File: src/rtl/sensor_conditioner.sv
// sensor_conditioner: conditions the raw light (SL) and soil-humidity (SH)
// comparator inputs for the irrigation controller. Each channel has a 2-flop
// synchroniser and a debounce FSM. The block outputs clean levels, one-cycle
// rise/fall pulses, and a sticky "valid" flag that rises once both channels
// have settled since reset.
// Optional build macro SH_HOLDOFF_EN: after an SH fall, SH rises are ignored
// for HOLDOFF_CYCLES cycles. SL is never affected.
// Handshake note: there is no valid/ready traffic here. Outputs are plain
// registered levels and single-cycle pulses.
module sensor_conditioner #(
  parameter int DEBOUNCE_CYCLES = 500_000,
  parameter int CNT_W           = 20,
  parameter int HOLDOFF_CYCLES  = 50_000_000,
  parameter int HOLD_W          = 26
) (
  input  logic Clk,
  input  logic reset,
  input  logic SL_raw,
  input  logic SH_raw,
  output logic SL,
  output logic SH,
  output logic SL_rise,
  output logic SL_fall,
  output logic SH_rise,
  output logic SH_fall,
  output logic valid
);

  // Counter widths must be able to hold the cycle counts they are compared against.
  if ((64'd1 << CNT_W) <= 64'(DEBOUNCE_CYCLES)) begin : g_cnt_w_chk
    $error("CNT_W too narrow for DEBOUNCE_CYCLES");
  end
  if ((64'd1 << HOLD_W) <= 64'(HOLDOFF_CYCLES)) begin : g_hold_w_chk
    $error("HOLD_W too narrow for HOLDOFF_CYCLES");
  end

  typedef enum logic [1:0] {ST_LO, PEND_HI, ST_HI, PEND_LO} deb_state_t;

  localparam logic [CNT_W-1:0] DEB_LAST = CNT_W'(DEBOUNCE_CYCLES - 1);
  localparam logic [CNT_W-1:0] DEB_FULL = CNT_W'(DEBOUNCE_CYCLES);

  // Channel index 0 is SL and channel index 1 is SH throughout.
  logic [1:0]       raw_in;
  logic [1:0]       s1, s2;
  deb_state_t       state   [2];
  logic [CNT_W-1:0] cnt     [2];
  logic [CNT_W-1:0] stl_cnt [2];
  logic [CNT_W-1:0] stl_nxt [2];
  logic [1:0]       lvl, rise, fall;
  logic [1:0]       blk;

  assign raw_in = {SH_raw, SL_raw};

  // Two-flop synchroniser for both asynchronous sensor inputs.
  always_ff @(posedge Clk or posedge reset) begin
    if (reset) begin
      s1 <= '0;
      s2 <= '0;
    end else begin
      s1 <= raw_in;
      s2 <= s1;
    end
  end

  // Debounce FSM per channel. A level change is accepted only after s2 has
  // held the new value for DEBOUNCE_CYCLES consecutive cycles.
  always_ff @(posedge Clk or posedge reset) begin
    if (reset) begin
      for (int ch = 0; ch < 2; ch++) begin
        state[ch] <= ST_LO;
        cnt[ch]   <= '0;
      end
      lvl  <= '0;
      rise <= '0;
      fall <= '0;
    end else begin
      rise <= '0;
      fall <= '0;
      for (int ch = 0; ch < 2; ch++) begin
        unique case (state[ch])
          ST_LO: begin
            if (s2[ch] && !blk[ch]) begin
              state[ch] <= PEND_HI;
              cnt[ch]   <= '0;
            end
          end
          PEND_HI: begin
            if (!s2[ch]) begin
              state[ch] <= ST_LO;
              cnt[ch]   <= '0;
            end else if (cnt[ch] == DEB_LAST) begin
              state[ch] <= ST_HI;
              cnt[ch]   <= '0;
              lvl[ch]   <= 1'b1;
              rise[ch]  <= 1'b1;
            end else begin
              cnt[ch] <= cnt[ch] + 1'b1;
            end
          end
          ST_HI: begin
            if (!s2[ch]) begin
              state[ch] <= PEND_LO;
              cnt[ch]   <= '0;
            end
          end
          PEND_LO: begin
            if (s2[ch]) begin
              state[ch] <= ST_HI;
              cnt[ch]   <= '0;
            end else if (cnt[ch] == DEB_LAST) begin
              state[ch] <= ST_LO;
              cnt[ch]   <= '0;
              lvl[ch]   <= 1'b0;
              fall[ch]  <= 1'b1;
            end else begin
              cnt[ch] <= cnt[ch] + 1'b1;
            end
          end
          default: begin
            state[ch] <= ST_LO;
            cnt[ch]   <= '0;
          end
        endcase
      end
    end
  end

  // Settle count: run length of cycles spent in a stable state.
  // It saturates at DEBOUNCE_CYCLES and is never cleared after that point.
  always_comb begin
    for (int ch = 0; ch < 2; ch++) begin
      stl_nxt[ch] = stl_cnt[ch];
      if (stl_cnt[ch] != DEB_FULL) begin
        if (state[ch] == ST_LO || state[ch] == ST_HI) stl_nxt[ch] = stl_cnt[ch] + 1'b1;
        else                                          stl_nxt[ch] = '0;
      end
    end
  end

  // Register settle counts. valid goes high in the cycle both channels settle and stays high.
  always_ff @(posedge Clk or posedge reset) begin
    if (reset) begin
      stl_cnt[0] <= '0;
      stl_cnt[1] <= '0;
      valid      <= 1'b0;
    end else begin
      stl_cnt[0] <= stl_nxt[0];
      stl_cnt[1] <= stl_nxt[1];
      if (stl_nxt[0] == DEB_FULL && stl_nxt[1] == DEB_FULL) valid <= 1'b1;
    end
  end

`ifdef SH_HOLDOFF_EN
  localparam logic [HOLD_W-1:0] HOLD_LOAD = HOLD_W'(HOLDOFF_CYCLES - 1);

  logic [HOLD_W-1:0] hold_cnt;
  logic              sh_fall_now;

  assign sh_fall_now = (state[1] == PEND_LO) && !s2[1] && (cnt[1] == DEB_LAST);

  // Holdoff timer. It loads on the edge that drops SH and counts down to 0.
  // SH rises are blocked while the timer is non-zero.
  always_ff @(posedge Clk or posedge reset) begin
    if (reset)                 hold_cnt <= '0;
    else if (sh_fall_now)      hold_cnt <= HOLD_LOAD;
    else if (hold_cnt != '0)   hold_cnt <= hold_cnt - 1'b1;
  end

  assign blk = {(hold_cnt != '0), 1'b0};
`else
  assign blk = 2'b00;
`endif

  assign SL      = lvl[0];
  assign SH      = lvl[1];
  assign SL_rise = rise[0];
  assign SH_rise = rise[1];
  assign SL_fall = fall[0];
  assign SH_fall = fall[1];

endmodule

File: config.mk
export PLATFORM = asap7
export DESIGN_NAME = sensor_conditioner
export DESIGN_NICKNAME = d
export VERILOG_FILES = /design/src/rtl/sensor_conditioner.sv
export SDC_FILE = /design/constraint.sdc
export NUM_CORES = 1
export LEC_CHECK = 0
export ABC_AREA = 1
export BUFFER_PORTS_ARGS = -buffer_cell BUFx2_ASAP7_75t_R
export CAP_MARGIN = 20
export CORE_MARGIN = 1
export CORE_UTILIZATION = 58
export CORNER = WC
export CTS_CLUSTER_DIAMETER = 30
export CTS_CLUSTER_SIZE = 12
export DETAILED_ROUTE_END_ITERATION = 8
export GPL_ROUTABILITY_DRIVEN = 0
export GPL_TIMING_DRIVEN = 0
export PLACE_DENSITY = 0.77
export SLEW_MARGIN = 20
export SYNTH_ARGS = -nofsm -noshare
export SYNTH_HDL_FRONTEND = slang
export SYNTH_SLANG_ARGS = --single-unit
File: constraint.sdc
# times in ps, capacitances in fF
create_clock -name Clk -period 565 [get_ports Clk]
set_clock_uncertainty 10 [all_clocks]
set_input_delay 28.25 -clock Clk [delete_from_list [all_inputs] [get_ports Clk]]
set_output_delay 28.25 -clock Clk [all_outputs]
set_load 0.5 [all_outputs]
==> summary.txt <==
Placed design
  – Placed insts: 853
  – Dpl hpwl: 1060 um
  – Place WS: 65.0 ps
  – I/O Buffers: 10

Drt
  – WL/cell: 1.56 um
  – Final ANT Viol Nets: 0
  – Starting DRC count in detailed routing: 100
  – DR vias/cell: 6.27
  – Residual DRC: 0
  – DR vias: 5527
  – Pre-antenna DRT Iters: 4
  – Routed Wire Length: 1380 um

Worst setup path
  – Req. time, crit path: 622 ps
  – Arrival time worst endpoint: 562 ps
  – CP endpoint: cnt[9]
  – CP max-delay cell: DFFASRHQNx1
  – Setup crit start: cnt[16]
  – Slowest Stage Delay on Critical Path: 105 ps
  – Reg2reg end: cnt[9]
  – R2R setup slack: 60 ps
  – CP max FO: 10
  – FF-to-FF Start: cnt[16]
  – Register-to-Register Path Depth: 11
  – CP endpoint kind: flop
  – Startpoint types: flop
  – Critical Setup Path Class: reg2reg
  – Crit-path cells: INVx1 -> NAND2x1 -> OR3x1 -> NOR2x1 -> INVx1 -> NOR2x1 -> AO21x2 -> NAND2x1 -> BUFx3 -> OA21x2 -> OA21x2

Finish
  – Area growth syn-to-layout: 12.7%
  – Layout cell share with drive strength beyond 1: 0.193
  – Nets@finish: 792
  – Non-Filler Instances: 881
  – # diodes: 0
  – Filler cells: 768

Global route
  – M2 Usage GRT: 0.194
  – Largest net degree at the start of global routing: 32
  – First-pass GRT wire length: 2340 um
  – GR Util M3: 0.200
  – Grt ovf: 0
  – Number of global-route vias before repair: 5285
  – GR Util M4: 0.0136
  – Gr usage total: 0.0893
  – Busiest grt layer: M3

Yosys
  – Top_reg_cell synth: DFFASRHQNx1
  – Part of the Yosys area used for sequential elements: 0.416
  – Cell Area, Synth: 86.6 um2
  – Yosys warns: 1
  – Cell count after synthesis: 658
  – Post-Syn Area per Cell: 0.132 um2
  – Synth Register Bits: 95
  – Distinct cells, synth: 34
  – Async set or reset register ratio after synthesis: 1.00

Min path
  – Min-Delay Path Depth: 5
  – Worst hold path class: in2reg

Clock tree
  – Worst-Skew Late Latency: 95 ps
  – Worst-path clk slew: 40 ps
  – Root Driver: BUFx4
  – Clock sink count: 95
  – Post-CTS setup buffers: 0
  – TritonCTS Buffers: 9
  – CTS tree: built
  – Cts repair resizes: 0
  – Htree depth: 3
  – CTS Buffer Depth: 2

Pwr
  – PwrDens: 3730 mW/mm2
  – Pleak: 959 nW
  – Maximum vdd drop: 1.12 mV

Floorplanning
  – Die height: 14.2 um
  – Starting density of the core: 0.600
  – Die ar.: 202 um2
  – # IOs: 11
  – Core ar.: 144 um2
  – Die width: 14.2 um
  – Site row count: 44

Timing
  – Fin. max-slew vios: 0
  – Worst slew margin: 0.601
  – Tmin final: 505 ps
  – Fmax: 1980 MHz
  – # setup viols final: 0
  – Setup ws final: 60.1 ps
  – Hold Fails Final Rpt: 0
  – RSZ-0062 raised after global routing: no
  – Worst-margin pin slew: 128 ps
  – Tcrit/Tclk final: 0.894

Flow run
  – Max Cap Viol: 0

Outcome
  – Status: finished, final reports clean
## metal layers
layer  vias to the layer above  wire, um
M7                           -         0
M6                           0         0
M5                           0        24
M4                          22        64
M3                         191       765
M2                        3101       523
M1                        2213         -
## worst min-delay path by stage
stage | from | to
floorplan | SL_raw | s1[0]
global placement | SL_raw | s1[0]
detailed placement | SH_raw | s1[1]
CTS | SL_raw | s1[0]
global route | SH_raw | s1[1]
finish | SH_raw | s1[1]
## area by class of cell
cell class	count	area [um2]	share of cell area
timing repair buffer	25	2.51	0.0257
buffer	13	1.31	0.0134
tie	95	4.16	0.0426
inverter	130	5.90	0.0605
clock buffer	14	1.59	0.0163
clock inverter	2	0.160	0.00164
sequential	95	36.0	0.369
multi-input combinational	419	43.4	0.445
tap	88	2.57	0.0263
## cells in the mapped netlist (2+ instances only)
cell	number	area, um2
INVx1	123	5.38
NAND3x1	22	3.53
AOI211x1	2	0.350
NAND2x1	67	5.86
XOR2x2	7	1.12
NOR3x1	13	2.08
NOR2x2	14	2.04
INVx2	4	0.233
AO21x1	30	2.62
OR4x1	7	0.714
NOR2x1	82	7.17
AND3x1	46	4.02
OAI21x1	18	2.10
BUFx3	5	0.437
OAI22x1	2	0.292
OA211x2	2	0.233
AND2x2	40	3.50
OR3x1	14	1.22
OR2x2	3	0.262
OR5x1	3	0.350
BUFx6f	4	0.583
OA21x2	11	1.12
INVx4	2	0.175
NAND2x2	9	1.31
DFFASRHQNx1	95	36.0
NAND3x2	2	0.583
AOI21x1	19	2.22
BUFx2	4	0.292
AND4x1	3	0.306
## cells in the final DEF, fill, tap and decap left out, drive strengths merged, types with 2 or more instances in the layout
master,count
NOR3,13
AOI21,19
AOI211,2
TIEHI,95
OA211,2
OAI22,2
DFFASRHQN,95
OR5,3
BUF,52
NAND3,24
OR4,7
NOR2,96
OR2,4
NAND2,76
AO21,31
OAI21,18
AND3,46
OR3,14
INV,132
AND4,3
AND2,40
XOR2,7
OA21,11
## through the flow
step,setup TNS (ps),total power [W],hold slack (ps),util,area [um2]
6_report,0,0.000365,23.0,0.676,97.6
5_1_grt,0,0.000380,16.2,0.676,97.6
4_1_cts,0,0.000367,18.6,0.676,97.6
3_5_place_dp,0,0.000276,25.4,0.658,95.0
3_3_place_gp,-5796,0.000272,25.0,0.652,94.0
2_1_floorplan,0,0.000256,-0.607,-,90.7
## what timing repair did
action | 4_1_cts | 5_1_grt
hold buffers | 12 | 0
setup endpoints to repair | 0 | 0
endpoints found under the hold margin | 39 | 0
## logic make-up (layout without fill, tap and decap cells)
group | count (synthesis) | in the layout | synth area share
AO/OA/AOI/OAI | 85 | 85 | 0.104
XOR/XNOR | 8 | 8 | 0.0148
buffers and inverters | 143 | 184 | 0.0828
flip-flops | 95 | 95 | 0.416
other | 1 | 95 | 0.000505
AND/OR/NAND/NOR | 326 | 326 | 0.382
## worst max-delay path: cells and delay by family, from the launching register on
| family | cells | cell delay, ps |
|---|---|---|
| AO/OA/AOI/OAI | 3 | 123 |
| buffers and inverters | 3 | 98 |
| flip-flops | 1 | 105 |
| AND/OR/NAND/NOR | 5 | 139 |
## power breakdown
group,switching [W],internal (W),total (W)
registers,0.0000133,0.000112,0.000125
logic,0.0000957,0.0000527,0.000149
clock network,0.0000496,0.0000404,0.0000900
total,0.000159,0.000205,0.000365
## flip-flops by register name (all words and copies together), names as in the netlist
signal	cells
s1	2
state	4
lvl	2
rise	2
fall	2
stl_cnt	40
valid	1
s2	2
cnt	40
Note: power is estimated with default switching activity, not from simulation.
